===== src/rtl/sign_replacer_multi_if.sv =====
// FIFO-side handshake bundle for sign_replacer_multi: video/token/payload read ports,
// output FIFO write port, and the global enable/mode controls.
interface sign_replacer_multi_if #(
    parameter int DATA_W = 8,
    parameter int CNT_W  = 7
);
    logic              clk_en;
    logic              mode;
    logic [DATA_W-1:0] vid_in;
    logic              vid_empty;
    logic              vid_rd;
    logic [CNT_W:0]    tok_in;
    logic              tok_empty;
    logic              tok_rd;
    logic              pay_in;
    logic              pay_empty;
    logic              pay_rd;
    logic              out_afull;
    logic [DATA_W-1:0] data_out;
    logic              data_wr;
    logic              ext_bit;
    logic              ext_wr;
    logic              last_pay_out;

    modport master (
        output clk_en, mode, vid_in, vid_empty, tok_in, tok_empty, pay_in, pay_empty, out_afull,
        input  vid_rd, tok_rd, pay_rd, data_out, data_wr, ext_bit, ext_wr, last_pay_out
    );

    modport slave (
        input  clk_en, mode, vid_in, vid_empty, tok_in, tok_empty, pay_in, pay_empty, out_afull,
        output vid_rd, tok_rd, pay_rd, data_out, data_wr, ext_bit, ext_wr, last_pay_out
    );
endinterface


===== src/rtl/sign_replacer_multi.sv =====
// Merges a video word stream with {P,S} skip/act tokens: skips S bits, then embeds a payload
// bit (EMBED) or copies the bit out (EXTRACT). One segment is processed per enabled cycle.
module sign_replacer_multi #(
    parameter int DATA_W = 8,
    parameter int CNT_W  = 7
) (
    input logic clk,
    input logic rst,
    sign_replacer_multi_if.slave bus
);
    localparam int PTR_W = $clog2(DATA_W);
    localparam int LW    = (CNT_W > PTR_W + 1) ? CNT_W : PTR_W + 1;

    logic              en;
    logic              mode_q;

    logic [DATA_W-1:0] word_q;
    logic              word_v, vid_pend;
    logic [CNT_W-1:0]  s_q;
    logic              p_q, tok_v, tok_pend;
    logic              pay_q, pay_v, pay_pend;
    logic [PTR_W-1:0]  ptr_q;

    logic [DATA_W-1:0] data_q;
    logic              data_wr_q, ext_wr_q, ext_bit_q, last_q;

    logic              word_ok, tok_ok, pay_ok;
    logic [DATA_W-1:0] cur_word;
    logic [CNT_W-1:0]  cur_s;
    logic              cur_p, cur_pay;
    logic [LW-1:0]     left_w, s_w;

    logic              adv, word_done, tok_done, act, pay_use;
    logic [DATA_W-1:0] nxt_word;
    logic [PTR_W-1:0]  nxt_ptr, act_idx;
    logic [CNT_W-1:0]  nxt_s;

    assign en = bus.clk_en & ~bus.out_afull;

    // Data read on the previous cycle is used straight off the FIFO port, so a slot
    // freed this cycle can be refilled and consumed on the very next one.
    assign word_ok  = word_v | vid_pend;
    assign cur_word = vid_pend ? bus.vid_in : word_q;
    assign tok_ok   = tok_v | tok_pend;
    assign cur_s    = tok_pend ? bus.tok_in[CNT_W-1:0] : s_q;
    assign cur_p    = tok_pend ? bus.tok_in[CNT_W] : p_q;
    assign pay_ok   = pay_v | pay_pend;
    assign cur_pay  = pay_pend ? bus.pay_in : pay_q;

    assign left_w = LW'(ptr_q) + LW'(1);
    assign s_w    = LW'(cur_s);

    always_comb begin
        adv       = 1'b0;
        word_done = 1'b0;
        tok_done  = 1'b0;
        act       = 1'b0;
        pay_use   = 1'b0;
        nxt_word  = cur_word;
        nxt_ptr   = ptr_q;
        nxt_s     = cur_s;
        act_idx   = ptr_q - PTR_W'(cur_s);
        if (word_ok && tok_ok) begin
            if (s_w >= left_w) begin
                // Skip runs to (or past) the end of the word: emit it and carry the rest.
                adv       = 1'b1;
                word_done = 1'b1;
                nxt_s     = CNT_W'(s_w - left_w);
                nxt_ptr   = '1;
                tok_done  = (nxt_s == '0) && !cur_p;
            end else if (cur_p) begin
                if (mode_q || pay_ok) begin
                    adv       = 1'b1;
                    act       = 1'b1;
                    tok_done  = 1'b1;
                    pay_use   = !mode_q;
                    nxt_s     = '0;
                    if (!mode_q) begin
                        nxt_word[act_idx] = cur_pay;
                    end
                    word_done = (act_idx == '0);
                    nxt_ptr   = act_idx - PTR_W'(1);
                end
            end else begin
                adv      = 1'b1;
                tok_done = 1'b1;
                nxt_s    = '0;
                nxt_ptr  = ptr_q - PTR_W'(cur_s);
            end
        end
    end

    assign bus.vid_rd = en & ~bus.vid_empty & (~word_ok | word_done);
    assign bus.tok_rd = en & ~bus.tok_empty & (~tok_ok | tok_done);
    assign bus.pay_rd = en & ~mode_q & ~bus.pay_empty & (~pay_ok | pay_use);

    always_ff @(posedge clk) begin
        if (rst) begin
            mode_q    <= bus.mode;
            word_q    <= '0;
            word_v    <= 1'b0;
            vid_pend  <= 1'b0;
            s_q       <= '0;
            p_q       <= 1'b0;
            tok_v     <= 1'b0;
            tok_pend  <= 1'b0;
            pay_q     <= 1'b0;
            pay_v     <= 1'b0;
            pay_pend  <= 1'b0;
            ptr_q     <= '1;
            data_q    <= '0;
            data_wr_q <= 1'b0;
            ext_wr_q  <= 1'b0;
            ext_bit_q <= 1'b0;
            last_q    <= 1'b0;
        end else if (en) begin
            vid_pend <= bus.vid_rd;
            tok_pend <= bus.tok_rd;
            pay_pend <= bus.pay_rd;

            if (adv) begin
                word_q <= nxt_word;
                word_v <= ~word_done;
                ptr_q  <= nxt_ptr;
                s_q    <= nxt_s;
                p_q    <= cur_p;
                tok_v  <= ~tok_done;
            end else begin
                if (vid_pend) begin
                    word_q <= bus.vid_in;
                    word_v <= 1'b1;
                end
                if (tok_pend) begin
                    s_q   <= cur_s;
                    p_q   <= cur_p;
                    tok_v <= 1'b1;
                end
            end

            if (pay_use) begin
                pay_v <= 1'b0;
            end else if (pay_pend) begin
                pay_q <= bus.pay_in;
                pay_v <= 1'b1;
            end

            data_wr_q <= word_done;
            if (word_done) begin
                data_q <= nxt_word;
            end
            ext_wr_q <= act & mode_q;
            if (act & mode_q) begin
                ext_bit_q <= cur_word[act_idx];
            end
            if (act) begin
                last_q <= mode_q ? cur_word[act_idx] : cur_pay;
            end
        end
    end

    // Registered strobes are held while frozen and presented once enable returns.
    assign bus.data_out     = data_q;
    assign bus.data_wr      = data_wr_q & en;
    assign bus.ext_wr       = ext_wr_q & en;
    assign bus.ext_bit      = ext_bit_q;
    assign bus.last_pay_out = last_q;
endmodule


===== src/flat_wrapper.sv =====
// flat-port wrapper written by rule: the top's interface ports become plain ports
module sign_replacer_multi_flat 
#(
    parameter int DATA_W = 8,
    parameter int CNT_W  = 7
)
  (clk, rst, bus_clk_en, bus_mode, bus_vid_in, bus_vid_empty, bus_tok_in, bus_tok_empty, bus_pay_in, bus_pay_empty, bus_out_afull, bus_vid_rd, bus_tok_rd, bus_pay_rd, bus_data_out, bus_data_wr, bus_ext_bit, bus_ext_wr, bus_last_pay_out);
  sign_replacer_multi_if #(.DATA_W(DATA_W), .CNT_W(CNT_W)) bus_i ();
  input logic clk;
  input logic rst;
  input wire logic [$bits(bus_i.clk_en)-1:0] bus_clk_en;
  input wire logic [$bits(bus_i.mode)-1:0] bus_mode;
  input wire logic [$bits(bus_i.vid_in)-1:0] bus_vid_in;
  input wire logic [$bits(bus_i.vid_empty)-1:0] bus_vid_empty;
  input wire logic [$bits(bus_i.tok_in)-1:0] bus_tok_in;
  input wire logic [$bits(bus_i.tok_empty)-1:0] bus_tok_empty;
  input wire logic [$bits(bus_i.pay_in)-1:0] bus_pay_in;
  input wire logic [$bits(bus_i.pay_empty)-1:0] bus_pay_empty;
  input wire logic [$bits(bus_i.out_afull)-1:0] bus_out_afull;
  output wire logic [$bits(bus_i.vid_rd)-1:0] bus_vid_rd;
  output wire logic [$bits(bus_i.tok_rd)-1:0] bus_tok_rd;
  output wire logic [$bits(bus_i.pay_rd)-1:0] bus_pay_rd;
  output wire logic [$bits(bus_i.data_out)-1:0] bus_data_out;
  output wire logic [$bits(bus_i.data_wr)-1:0] bus_data_wr;
  output wire logic [$bits(bus_i.ext_bit)-1:0] bus_ext_bit;
  output wire logic [$bits(bus_i.ext_wr)-1:0] bus_ext_wr;
  output wire logic [$bits(bus_i.last_pay_out)-1:0] bus_last_pay_out;
  assign bus_i.clk_en = bus_clk_en;
  assign bus_i.mode = bus_mode;
  assign bus_i.vid_in = bus_vid_in;
  assign bus_i.vid_empty = bus_vid_empty;
  assign bus_i.tok_in = bus_tok_in;
  assign bus_i.tok_empty = bus_tok_empty;
  assign bus_i.pay_in = bus_pay_in;
  assign bus_i.pay_empty = bus_pay_empty;
  assign bus_i.out_afull = bus_out_afull;
  assign bus_vid_rd = bus_i.vid_rd;
  assign bus_tok_rd = bus_i.tok_rd;
  assign bus_pay_rd = bus_i.pay_rd;
  assign bus_data_out = bus_i.data_out;
  assign bus_data_wr = bus_i.data_wr;
  assign bus_ext_bit = bus_i.ext_bit;
  assign bus_ext_wr = bus_i.ext_wr;
  assign bus_last_pay_out = bus_i.last_pay_out;
  sign_replacer_multi #(.DATA_W(DATA_W), .CNT_W(CNT_W)) u_core (.clk(clk), .rst(rst), .bus(bus_i));
endmodule

===== config.mk =====
export PLATFORM = ihp-sg13g2
export DESIGN_NAME = sign_replacer_multi_flat
export DESIGN_NICKNAME = d
export VERILOG_FILES = /design/src/rtl/sign_replacer_multi_if.sv /design/src/rtl/sign_replacer_multi.sv /design/src/flat_wrapper.sv
export SDC_FILE = /design/constraint.sdc
export NUM_CORES = 1
export LEC_CHECK = 0
export ABC_AREA = 1
export BUFFER_PORTS_ARGS = -buffer_cell sg13g2_buf_1
export CAP_MARGIN = 20
export CORE_ASPECT_RATIO = 1.5
export CORE_MARGIN = 20
export CORE_UTILIZATION = 58
export DETAILED_ROUTE_END_ITERATION = 10
export PLACE_DENSITY = 0.81
export SYNTH_ARGS = -nofsm -noshare
export SYNTH_HDL_FRONTEND = slang
export SYNTH_SLANG_ARGS = --single-unit
export TNS_END_PERCENT = 10

===== constraint.sdc =====
create_clock -name clk -period 2.4 [get_ports clk]
set_input_delay 0.24 -clock clk [delete_from_list [all_inputs] [get_ports clk]]
set_output_delay 0.24 -clock clk [all_outputs]
set_load 0.1 [all_outputs]

===== ihp-sg13g2_excerpts/config.mk =====
# From ihp-sg13g2/config.mk (excerpt)
# A value set with ?= is a default, which the design's own settings replace.
export DONT_USE_CELLS += \
sg13g2_lgcp_1 \
sg13g2_sighold \
sg13g2_slgcp_1 \
sg13g2_dfrbp_2
export IO_PLACER_V ?= Metal2
export IO_PLACER_H ?= Metal3
export CORE_MARGIN ?= 17.5
export PLACE_DENSITY ?= 0.65
export MIN_ROUTING_LAYER    ?= Metal2
export MAX_ROUTING_LAYER    ?= Metal5

===== ihp-sg13g2_excerpts/tech.lef =====
# From ihp-sg13g2/lef/sg13g2_tech.lef (excerpt)
LAYER Metal2
  TYPE ROUTING ;
  DIRECTION VERTICAL ;
  PITCH 0.48 ;
  WIDTH 0.20 ;
END Metal2
LAYER Metal3
  TYPE ROUTING ;
  DIRECTION HORIZONTAL ;
  PITCH 0.42 ;
  WIDTH 0.20 ;
END Metal3
LAYER Metal4
  TYPE ROUTING ;
  DIRECTION VERTICAL ;
  PITCH 0.48 ;
  WIDTH 0.20 ;
END Metal4
LAYER Metal5
  TYPE ROUTING ;
  DIRECTION HORIZONTAL ;
  PITCH 0.42 ;
  WIDTH 0.20 ;
END Metal5
# From ihp-sg13g2/lef/sg13g2_stdcell.lef (excerpt)
SITE CoreSite
  CLASS CORE ;
  SIZE 0.48 BY 3.78 ;
END CoreSite

===== ihp-sg13g2_excerpts/setRC.tcl =====
# From ihp-sg13g2/setRC.tcl (excerpt)
# kohm/um and pF/um, for estimates until the routed wires are extracted.
set_layer_rc -layer Metal2 -resistance 2.53519E-03 -capacitance 1.69121E-04
set_layer_rc -layer Metal3 -resistance 1.54329E-03 -capacitance 1.82832E-04
set_layer_rc -layer Metal4 -resistance 6.31424E-04 -capacitance 1.66454E-04
set_layer_rc -layer Metal5 -resistance 6.84051E-04 -capacitance 8.57431E-05
set_wire_rc -signal -resistance 2.07259E-03 -capacitance 1.73072E-04
set_wire_rc -clock -resistance 2.48603E-03 -capacitance 1.44812E-04

===== ihp-sg13g2_excerpts/cells.lib =====
/* An excerpt, not the whole library; the values are those that the flow read. Cells: for some kinds
   of gate, the type with the most instances after synthesis of the first run. Some cells of the
   worst setup path after layout of the first run are included. Delay tables are given for some arcs
   of that path. Other cells, attributes and tables are omitted. */
/* ihp-sg13g2/lib/sg13g2_stdcell_typ_1p20V_25C.lib */
library (sg13g2_stdcell_typ_1p20V_25C) {
  delay_model : table_lookup;
  capacitive_load_unit (1,pf);
  leakage_power_unit : "1pW";
  time_unit : "1ns";
  voltage_unit : "1V";
  nom_temperature : 25;
  nom_voltage : 1.2;
  operating_conditions (sg13g2_stdcell_typ_1p20V_25C) {
    process : 1;
    temperature : 25;
    voltage : 1.2;
  }
  lu_table_template (TIMING_DELAY_7x7ds1) {
    variable_1 : input_net_transition;
    variable_2 : total_output_net_capacitance;
  }
  cell (sg13g2_inv_1) {
    area : 5.4432;
    pin (Y) {
      direction : "output";
      function : "!(A)";
      max_capacitance : 0.3;
      timing () {
        related_pin : "A";
        timing_sense : negative_unate;
        timing_type : combinational;
        cell_rise (TIMING_DELAY_7x7ds1) {
          index_1 ("0.0186, 0.0966, 0.174, 0.3294, 0.6408, 1.263, 2.5074");
          index_2 ("0.001, 0.0234, 0.039, 0.0648, 0.108, 0.18, 0.3");
          values ( \
            "0.0205647, 0.0848969, 0.128137, 0.199515, 0.318905, 0.518173, 0.849492", \
            "0.0398334, 0.127379, 0.172342, 0.243951, 0.363448, 0.563548, 0.894211", \
            "0.0494593, 0.16103, 0.211237, 0.285953, 0.405855, 0.604919, 0.93662", \
            "0.06145, 0.213087, 0.276414, 0.363301, 0.491278, 0.693125, 1.02497", \
            "0.0755205, 0.288689, 0.374069, 0.487653, 0.64212, 0.86334, 1.20383", \
            "0.0904964, 0.386189, 0.508826, 0.663145, 0.869187, 1.1435, 1.52963", \
            "0.103076, 0.507299, 0.680755, 0.904929, 1.19043, 1.56201, 2.05537" \
          );
        }
      }
    }
    pin (A) {
      direction : "input";
      capacitance : 0.00286745;
    }
  }
  cell (sg13g2_nand2_1) {
    area : 7.2576;
    cell_leakage_power : 81.2456;
    pin (Y) {
      direction : "output";
      function : "!(A*B)";
      max_capacitance : 0.3;
      timing () {
        related_pin : "A";
        timing_sense : negative_unate;
        timing_type : combinational;
        cell_rise (TIMING_DELAY_7x7ds1) {
          index_1 ("0.0186, 0.0966, 0.174, 0.3294, 0.6408, 1.263, 2.5074");
          index_2 ("0.001, 0.0234, 0.039, 0.0648, 0.108, 0.18, 0.3");
          values ( \
            "0.022718, 0.0868603, 0.130096, 0.20142, 0.320847, 0.520133, 0.85146", \
            "0.0437056, 0.129513, 0.174291, 0.246105, 0.365471, 0.565524, 0.89649", \
            "0.0541793, 0.163308, 0.213434, 0.287968, 0.407899, 0.606988, 0.938816", \
            "0.0673349, 0.215685, 0.278617, 0.36541, 0.493274, 0.695091, 1.0268", \
            "0.0822709, 0.29173, 0.37664, 0.49014, 0.644312, 0.865312, 1.20561", \
            "0.0964593, 0.388683, 0.511224, 0.665425, 0.871485, 1.1448, 1.53076", \
            "0.10454, 0.507495, 0.681373, 0.905076, 1.19194, 1.56387, 2.05647" \
          );
        }
      }
    }
    pin (A) {
      direction : "input";
      capacitance : 0.00288593;
    }
    pin (B) {
      direction : "input";
      capacitance : 0.00297812;
    }
  }
  cell (sg13g2_nor2_1) {
    area : 7.2576;
    cell_leakage_power : 82.9235;
    pin (Y) {
      direction : "output";
      function : "!(A+B)";
      max_capacitance : 0.3;
    }
    pin (A) {
      direction : "input";
      capacitance : 0.00304068;
    }
    pin (B) {
      direction : "input";
      capacitance : 0.00291906;
    }
  }
  cell (sg13g2_o21ai_1) {
    area : 9.072;
    cell_leakage_power : 126.64;
    pin (Y) {
      direction : "output";
      function : "!((A1+A2)*B1)";
      max_capacitance : 0.3;
    }
    pin (A1) {
      direction : "input";
      capacitance : 0.00337155;
    }
    pin (A2) {
      direction : "input";
      capacitance : 0.0033406;
    }
    pin (B1) {
      direction : "input";
      capacitance : 0.00320963;
    }
  }
}

# [The excerpt's cells in the synthesized netlist of the first run]
[synth_cell_usage] cell="nand2_1" n=55 total_area_um2=399.2
[synth_cell_usage] cell="nor2_1" n=48 total_area_um2=348.4
[synth_cell_usage] cell="o21ai_1" n=43 total_area_um2=390.1
[synth_cell_usage] cell="inv_1" n=26 total_area_um2=141.5
[synth_cell_usage] cell="other types (24)" n=197 total_area_um2=3489.0
[synth_cell_usage] cell="total" n=369 total_area_um2=4768.1

# [Worst setup path after layout of the first run, arc by arc]
# Loads are pin plus wire capacitance. Wire resistance can move a delay away from a plain table lookup.
[layout_path_start] path_type="flip-flop to output port" launch_clk_at_ns=0.2256
[layout_arcs] cell="dfrbpq_1" pins="CLK -> Q" edges="rise -> fall" wire_delay_in_ns=0.0000 input_transition_ns=0.0398 fanout=7 load_pF=0.0330 arc_delay_ns=0.2405
[layout_arcs] cell="inv_2" pins="A -> Y" edges="fall -> rise" wire_delay_in_ns=0.0005 input_transition_ns=0.1066 fanout=8 load_pF=0.0370 arc_delay_ns=0.1100
[layout_arcs] cell="nand2_1" pins="A -> Y" edges="rise -> fall" wire_delay_in_ns=0.0000 input_transition_ns=0.0981 fanout=2 load_pF=0.0079 arc_delay_ns=0.0878
[layout_arcs] cell="nand2_1" pins="A -> Y" edges="fall -> rise" wire_delay_in_ns=0.0001 input_transition_ns=0.0669 fanout=3 load_pF=0.0140 arc_delay_ns=0.0808
[layout_arcs] cell="nand2b_1" pins="B -> Y" edges="rise -> fall" wire_delay_in_ns=0.0002 input_transition_ns=0.0731 fanout=3 load_pF=0.0104 arc_delay_ns=0.0975
[layout_arcs] cell="nand2_1" pins="A -> Y" edges="fall -> rise" wire_delay_in_ns=0.0001 input_transition_ns=0.0756 fanout=2 load_pF=0.0085 arc_delay_ns=0.0649
[layout_arcs] cell="inv_1" pins="A -> Y" edges="rise -> fall" wire_delay_in_ns=0.0001 input_transition_ns=0.0579 fanout=2 load_pF=0.0074 arc_delay_ns=0.0486
[layout_arcs] cell="nand2_1" pins="A -> Y" edges="fall -> rise" wire_delay_in_ns=0.0000 input_transition_ns=0.0353 fanout=3 load_pF=0.0132 arc_delay_ns=0.0645
[layout_arcs] cell="nand2_1" pins="A -> Y" edges="rise -> fall" wire_delay_in_ns=0.0001 input_transition_ns=0.0697 fanout=5 load_pF=0.0216 arc_delay_ns=0.1427
[layout_arcs] cell="nor2_2" pins="B -> Y" edges="fall -> rise" wire_delay_in_ns=0.0002 input_transition_ns=0.1375 fanout=3 load_pF=0.0122 arc_delay_ns=0.1027
[layout_arcs] cell="nand2_1" pins="B -> Y" edges="rise -> fall" wire_delay_in_ns=0.0001 input_transition_ns=0.0840 fanout=2 load_pF=0.0102 arc_delay_ns=0.0979
[layout_arcs] cell="nor2_2" pins="B -> Y" edges="fall -> rise" wire_delay_in_ns=0.0001 input_transition_ns=0.0939 fanout=2 load_pF=0.0083 arc_delay_ns=0.0772
[layout_arcs] cell="nand2_1" pins="A -> Y" edges="rise -> fall" wire_delay_in_ns=0.0001 input_transition_ns=0.0623 fanout=2 load_pF=0.0074 arc_delay_ns=0.0725
[layout_arcs] cell="nand3_1" pins="C -> Y" edges="fall -> rise" wire_delay_in_ns=0.0000 input_transition_ns=0.0652 fanout=1 load_pF=0.0062 arc_delay_ns=0.0664
[layout_arcs] cell="nand3b_1" pins="B -> Y" edges="rise -> fall" wire_delay_in_ns=0.0001 input_transition_ns=0.0583 fanout=2 load_pF=0.0086 arc_delay_ns=0.1162
[layout_arcs] cell="inv_1" pins="A -> Y" edges="fall -> rise" wire_delay_in_ns=0.0001 input_transition_ns=0.1047 fanout=1 load_pF=0.0046 arc_delay_ns=0.0551
[layout_arcs] cell="buf_4" pins="A -> X" edges="rise -> rise" wire_delay_in_ns=0.0000 input_transition_ns=0.0422 fanout=1 load_pF=0.1044 arc_delay_ns=0.1659
[layout_path_end] arrival_time_ns=1.9204 t_required_ns=2.1600 slack_ns=0.2396

==> results.yml, run 1 <==
sta:
  setup_viol: 0
  slew_violations: 0
  skew_ns: 0.00551
  tightest_slew_ns: 0.428
  finalCritPeriodShare_pct: 90.0
  drv_fanout: 0
  max_freq_ghz: 0.463
  finalSetupTns_ns: 0
  slew-limit-headroom_pct: 82.9
  finalHoldViolCount: 0
  period_minus_slack_ns: 2.16
  rsz0062_at_grt: "false"
cts:
  clockRootBuffer: "buf_4"
  clk_latency_ns: 0.23
  cts_tree: "done"
  htreeDepth: 3
  cts.sinks: 39
  cts_buffer_depth: 2
  path_clk_slew_ns: 0.04
  cts_setup_buffers: 0
  cts_hold_buf: 0
  ctsResizeCount: 0
  cts_buffers: 9
cells_and_area:
  fillers: 405
  diodes: 0
  final_layout_size_suffix_gt1_share_pct: 7.58
  area_growth_pct: 14.8
  num-nets-final: 488
synthesis:
  yosysTopAreaCell: "dfrbpq_1"
  yosysWarnings: 1
  yosys.cell_types.count: 28
  synthTopCellsByArea: "dfrbpq_1, nand2_1, o21ai_1, nor2_1, a21oi_1"
  synth_common_cells: "nand2_1, nor2_1, o21ai_1"
  netlist_area_um2: 4770
  yosysMostFrequentCell: "nand2_1"
  ys_seq_elements: 39
  synthCells: 369
  postSynthAreaPerCell_um2: 12.9
  synth_top_flop_cell: "dfrbpq_1"
  seq_area_frac_synth_pct: 40.1
  synth_top_area_share_pct: 40.1
detailed_routing:
  drc: 0
  ant_nets: 0
  drt_iter0_drc: 214
  wirelength_um: 9580
  first_pass_iters: 4
  vias: 2667
  wire_per_inst_um: 20.7
  avgViaCountPerCell: 5.77
grt:
  grt_use_total_pct: 8.14
  top_usage_layer: "Metal2"
  use_metal2_pct: 23.9
  antenna_found_initial: 0
  metal3_usage_pct: 10.4
  grt.overflow.total: 0
  grt_pass1_vias: 2491
  use_metal4_pct: 0
  grt_pass1_wl_um: 15200
  grt_max_degree: 9
floorplanning:
  die_area_um2: 17200
  start_util_pct: 61.3
  ioPinCount: 40
  core_region_area_um2: 7770
  die_width_um: 114
  tap_cells: 0
  die_h_um: 151
  num_rows: 28
setup_path:
  start_kind: "flop"
  cp_slowest_stage_delay_ns: 0.24
  crit_type: "reg -> out"
  arrival_ns: 1.92
  r2r_setup_slack_ns: 0.37
  path_max_fanout: 8
  cp-end-kind: "primary output"
  crit_path_top_delay_cell: "dfrbpq_1"
  crit_path_cell_trace: "inv_2 > nand2_1 > nand2_1 > nand2b_1 > nand2_1 > inv_1 > nand2_1 > nand2_1 > nor2_2 > nand2_1 > nor2_2 > nand2_1 > nand3_1 > nand3b_1 > inv_1 > buf_4"
  crit_path_frequent_cell: "nand2_1"
  critPathRequiredTime_ns: 2.16
status:
  status: "finished clean"
placement:
  dp_hpwl_um: 7780
  place.gp.congestion: 0.498
  port_buffers: 39
power_and_ir_drop:
  leakagePower_nw: 163
  vdd_drop_max_v: 0.00412
  p_per_area_nw_per_um2: 245
  power_mw: 1.34
job:
  maxCapViolCount: 0
worst_hold_path:
  hold_path_class: "in -> reg"
-- placed cells by master (no fill, tap or decap) --
cell,synthesis,routed
nand4_1,4,4
buf_1,11,57
nor2b_1,8,8
nand2b_1,26,26
nor2_1,48,48
and2_1,1,1
nor3_1,11,11
mux2_2,1,1
inv_1,26,27
nand2_1,55,55
mux2_1,1,1
nand3_1,23,23
dfrbpq_1,39,39
xnor2_1,4,4
nand3b_1,1,1
or2_1,1,1
a22oi_1,3,3
nor2_2,3,3
inv_2,4,4
nand2_2,7,7
a21oi_1,35,35
nor4_1,1,1
tiehi,1,39
nand2b_2,1,1
o21ai_1,43,43
buf_4,2,11
buf_2,0,1
nor3_2,7,7
-- flip-flops by register name (all words and copies together), names as in the netlist --
signal,flops
u_core.bus.data_out,8
u_core.word_q,8
u_core.s_q,7
u_core.ptr_q,3
u_core.bus.ext_bit,1
u_core.bus.last_pay_out,1
u_core.data_wr_q,1
u_core.ext_wr_q,1
u_core.mode_q,1
u_core.p_q,1
u_core.pay_pend,1
u_core.pay_q,1
u_core.pay_v,1
u_core.tok_pend,1
u_core.tok_v,1
u_core.vid_pend,1
u_core.word_v,1
-- per-stage QoR --
stage / hold WS, ns / instances / util (%) / setup slack [ns] / area, µm²
final: 0.173 / 462 / 70.4 / 0.240 / 5480
after global routing: 0.165 / 462 / 70.4 / 0.0358 / 5480
after CTS: 0.157 / 462 / 70.4 / 0.254 / 5480
after detailed placement: 0.282 / 452 / 68.7 / 0.412 / 5340
after global placement: 0.280 / 452 / 68.7 / 0.492 / 5340
after floorplan: 0.265 / 407 / - / 0.669 / 5040
-- routing by layer --
| metal | vias up | routed length, µm |
|---|---|---|
| Metal1 | 1395 | - |
| Metal5 | - | 0 |
| Metal3 | 121 | 3430 |
| Metal2 | 1151 | 5490 |
| Metal4 | 0 | 654 |
-- final timing paths --
path | depth (start not counted) | from | endpoint
max | 16 | u_core.tok_pend | bus_vid_rd
max reg2reg | 15 | u_core.tok_pend | u_core.s_q[3]
min reg2reg | 2 | u_core.pay_q | u_core.pay_q
min | 3 | bus_mode | u_core.mode_q
-- critical path, delay by kind of cell (launching register included) --
kind                   cells  cell delay (ns)
flip-flops                 1             0.24
buffers and inverters      4             0.39
AND/OR/NAND/NOR           12             1.07
-- cells by family after synthesis --
group | Yosys count | synth area share [%]
xor gates and xnor gates | 4 | 1.22
buffers and inverters | 45 | 6.85
and+or+nand+nor | 197 | 35.4
AOI/OAI and AO/OA | 81 | 15.5
muxes | 2 | 0.799
DFF | 39 | 40.1
other | 1 | 0.152
-- area by class of cell --
class	count	area [µm²]	share of cell area, %
Multi-Input combinational cell	284	2520	46.1
Sequential cell	39	1910	34.9
Timing Repair Buffer	60	452	8.25
Tie cell	39	283	5.17
Inverter	30	171	3.11
Clock buffer	9	131	2.39
Clock inverter	1	5.44	0.0994
-- power by group --
group / internal [mW] / switching (mW)
clock: 0.139 / 0.148
combinational: 0.0523 / 0.105
sequential: 0.891 / 0.00717
(Power assumes the default switching activity.)
==> run 2, diff against run 1 <==
- CORE_MARGIN: 20 -> 18
==> results.yml, run 2 (synthesis gave the netlist of run 1 again) <==
power_and_ir_drop:
  p_per_area_nw_per_um2: 245
  leakagePower_nw: 176
  vdd_drop_max_v: 0.00265
cts:
  cts_buffers: 9
  htreeDepth: 3
  path_clk_slew_ns: 0.04
  cts_tree: "done"
  ctsResizeCount: 0
  cts_setup_buffers: 0
  clk_latency_ns: 0.23
  cts_hold_buf: 0
  cts_buffer_depth: 2
  cts.sinks: 39
  clockRootBuffer: "buf_4"
detailed_routing:
  wire_per_inst_um: 19.8
  vias: 2640
  ant_nets: 0
  wirelength_um: 9140
  first_pass_iters: 4
  drt_iter0_drc: 203
  drc: 0
  avgViaCountPerCell: 5.73
sta:
  finalHoldViolCount: 0
  skew_ns: 0.00652
  finalSetupTns_ns: 0
  whs_ns: 0.179
  period_minus_slack_ns: 2.17
  finalCritPeriodShare_pct: 90.4
  max_freq_ghz: 0.461
  rsz0062_at_grt: "false"
  drv_fanout: 0
  slew-limit-headroom_pct: 82.8
  tightest_slew_ns: 0.430
  slew_violations: 0
  setup_viol: 0
placement:
  dp_hpwl_um: 7400
  port_buffers: 39
  place.gp.congestion: 0.491
setup_path:
  crit_path_top_delay_cell: "dfrbpq_1"
  crit_path_frequent_cell: "nand2_1"
  start_kind: "flop"
  cp_slowest_stage_delay_ns: 0.24
  critPathRequiredTime_ns: 2.16
  cp-end-kind: "primary output"
  crit_path_cell_trace: "buf_2 > nor2_1 > nor2_1 > inv_1 > nand2_1 > inv_1 > nor2_2 > nand2_1 > nor2_2 > nand2_1 > nor2_2 > nand2_1 > nand3_1 > nand3b_1 > inv_1 > buf_4"
  arrival_ns: 1.93
  reg2reg_depth: 13
  path_max_fanout: 6
  crit_type: "reg -> out"
grt:
  grt_max_degree: 9
  grt_pass1_wl_um: 15200
  antenna_found_initial: 0
  grt.overflow.total: 0
  grt_pass1_vias: 2540
  grt_use_total_pct: 8.36
floorplanning:
  die_width_um: 110
  tap_cells: 0
  start_util_pct: 59.2
  die_area_um2: 16200
  core_region_area_um2: 8050
  die_h_um: 147
  num_rows: 29
  ioPinCount: 40
cells_and_area:
  num-nets-final: 487
  final_layout_size_suffix_gt1_share_pct: 8.24
  diodes: 0
  final_cell_mix: "nand2_1, buf_1, nor2_1"
  layout_commonest_cell: "nand2_1"
  area_growth_pct: 14.8
worst_hold_path:
  hold_path_class: "in -> reg"
  holdPathStages: 3
status:
  status: "finished clean"
job:
  maxCapViolCount: 0
## run 2: per-layer routing
metal   vias up  GRT usage [%]  routed length [µm]
Metal1     1390              -                   -
Metal2     1147           24.6                5220
Metal3      103           10.5                3320
Metal4        0          0.330                 601
Metal5        -              0                   0
## run 2: worst max-delay path: cells and delay by family (launching register included)
family                 cells  cell delay [ns]
flip-flops                 1             0.24
buffers and inverters      5             0.49
AND/OR/NAND/NOR           11             0.96
## run 2: cell type report
type	count	area, µm²
Multi-Input combinational cell	284	2530
Clock inverter	1	5.44
Clock buffer	9	131
Inverter	30	171
Timing Repair Buffer	59	448
Tie cell	39	283
Sequential cell	39	1910
Fill cell	444	2570
## run 2: path summary, 6_finish.rpt
| check | startpoint | endpoint | slack (ns) |
|---|---|---|---|
| worst min-delay path | bus_mode | u_core.mode_q | 0.18 |
| worst max register to register | u_core.tok_pend | u_core.bus.data_out[6] | 0.38 |
| worst min register to register | u_core.pay_q | u_core.pay_q | 0.30 |
| worst max-delay path | u_core.tok_pend | bus_vid_rd | 0.23 |
## run 2: power breakdown
group	switching, mW	internal, mW
Sequential	0.00654	0.891
Combinational	0.104	0.0522
Clock	0.147	0.139
## run 2: through the flow
step | util, % | total power [mW] | std cells | setup WS, ns | area [µm²]
after detailed placement | 66.3 | 1.06 | 451 | 0.324 | 5330
final | 68.0 | 1.34 | 461 | 0.231 | 5480
after floorplan | - | 1.03 | 407 | 0.669 | 5040
after CTS | 68.0 | 1.34 | 461 | 0.0847 | 5470
after global routing | 68.0 | 1.39 | 461 | 0.0104 | 5480
after global placement | 66.3 | 1.06 | 451 | 0.389 | 5330
==> run 3, diff against run 2 <==
--- a/constraint.sdc
+++ b/constraint.sdc
@@ -3,2 +3,2 @@
 set_output_delay 0.24 -clock clk [all_outputs]
-set_load 0.1 [all_outputs]
+set_load 0.01 [all_outputs]
==> results.yml, run 3 (synthesis gave the netlist of run 1 again) <==
sta:
  finalHoldViolCount: 0
  setup_viol: 0
  rsz0062_at_grt: "false"
  finalCritPeriodShare_pct: 89.6
  drv_fanout: 0
  finalSetupTns_ns: 0
  period_minus_slack_ns: 2.15
  max_freq_ghz: 0.465
  skew_ns: 0.00628
  tightest_slew_ns: 0.303
  slew-limit-headroom_pct: 87.9
  slew_violations: 0
job:
  maxCapViolCount: 0
setup_path:
  crit_path_frequent_cell: "nand2_1"
  crit_type: "reg -> out"
  worstReg2RegStart: "u_core.tok_pend"
  critical_path.startpoint: "u_core.tok_pend"
  crit_path_top_delay_cell: "dfrbpq_1"
  cp-end-kind: "primary output"
  critPathRequiredTime_ns: 2.16
  path_max_fanout: 7
  path_buf_inv: 4
  cp_slowest_stage_delay_ns: 0.25
  arrival_ns: 1.91
  critPathTopFamily: "simple AND/OR/NAND/NOR gates"
  start_kind: "flop"
  crit_path_cell_trace: "buf_1 > nand2_2 > nand2_1 > nand2b_1 > nand2_1 > inv_1 > nand2_1 > nand2_2 > nor2_2 > nand2_1 > nor2_2 > nand2_1 > nand3_1 > nand3b_1 > inv_1 > buf_1"
detailed_routing:
  wl_metal2_um: 5640
  first_pass_iters: 4
  wirelength_um: 9310
  dr_wl_metal3_um: 3170
  drt_iter0_drc: 198
  wire_per_inst_um: 20.1
  ant_nets: 0
  drc: 0
  avgViaCountPerCell: 5.63
  wl_metal4_um: 417
  vias: 2607
cells_and_area:
  area_growth_pct: 14.7
  final_layout_size_suffix_gt1_share_pct: 7.13
  diodes: 0
  layout_commonest_cell: "buf_1"
  final_cell_area_um2: 5470
  final_cell_mix: "buf_1, nand2_1, nor2_1"
  num-nets-final: 489
placement:
  place.gp.congestion: 0.495
  dp_hpwl_um: 7640
  port_buffers: 39
  dpl-instance-area_um2: 5330
grt:
  grt_max_degree: 9
  grt.overflow.total: 0
  grt_use_total_pct: 8.52
  antenna_found_initial: 0
  grt_pass1_wl_um: 15400
  grt_pass1_vias: 2561
cts:
  cts_tree: "done"
  path_clk_slew_ns: 0.04
  cts.sinks: 39
  ctsResizeCount: 0
  htreeDepth: 3
  clk_latency_ns: 0.22
  cts_buffers: 9
  cts_buffer_depth: 2
  clockRootBuffer: "buf_4"
  cts_hold_buf: 0
  cts_setup_buffers: 0
floorplanning:
  ioPinCount: 40
  num_rows: 29
  die_width_um: 110
  die_area_um2: 16200
  tap_cells: 0
  die_h_um: 147
  start_util_pct: 59.2
  core_region_area_um2: 8050
power_and_ir_drop:
  p_per_area_nw_per_um2: 243
  leakagePower_nw: 179
  vdd_drop_max_v: 0.00183
  power_mw: 1.33
status:
  status: "finished clean"
worst_hold_path:
  hold_path_class: "in -> reg"
  min-delay-start: "bus_mode"
[run 3: changes by cell type in the layout (fill, tap and decap cells not counted), sizes merged]
cell / before / now
buf: 68 / 70
[run 3: cell type report]
cell class / count / area [µm²]
timing repair buffer: 61 / 443
fill: 439 / 2580
multi-input combinational: 284 / 2530
sequential: 39 / 1910
tie: 39 / 283
clock buffer: 9 / 131
clock inverter: 1 / 5.44
inverter: 30 / 171
[run 3: where the power goes]
group          switching [mW]  internal (mW)  total (mW)
Sequential            0.00738          0.892       0.899
Clock                   0.144          0.139       0.283
Combinational          0.0970         0.0515       0.149
[run 3: final timing paths]
kind | to | slack, ns | cells past startpoint
worst max-delay path | bus_vid_rd | 0.25 | 16
worst min-delay path | u_core.mode_q | 0.17 | 3
worst max register to register | u_core.bus.data_out[7] | 0.32 | 18
worst min register to register | u_core.pay_q | 0.31 | 2
[run 3: routing by layer]
metal	vias up	share of wire, %	global-route usage [%]
Metal2	1139	61	25.6
Metal1	1395	-	-
Metal3	66	34	10.4
Metal5	-	0.87	0
Metal4	7	4.5	0.210
[run 3: through the flow]
step / worst slack (ns) / hold slack, ns / utilization (%) / cells
floorplan: 0.739 / 0.265 / - / 407
global placement: 0.380 / 0.283 / 66.2 / 453
detailed placement: 0.324 / 0.288 / 66.2 / 453
CTS: 0.203 / 0.164 / 67.9 / 463
global route: 0.0228 / 0.148 / 68.0 / 463
finish: 0.249 / 0.175 / 68.0 / 463
[run 3: worst register-to-register path: stages, from the launching register on]
cell and delay (ns):
dfrbpq_1 0.25, buf_1 0.18, nand2_2 0.07, nand2_1 0.08, nand2b_1 0.10, nand2_1 0.07, inv_1 0.05, nand2_1 0.07
nand2_2 0.10, nor2_2 0.09, nand2_1 0.10, nor2_2 0.09, nand2_1 0.08, nand2_1 0.07, nand2_2 0.09, inv_2 0.11
buf_1 0.18, o21ai_1 0.09, a21oi_1 0.08
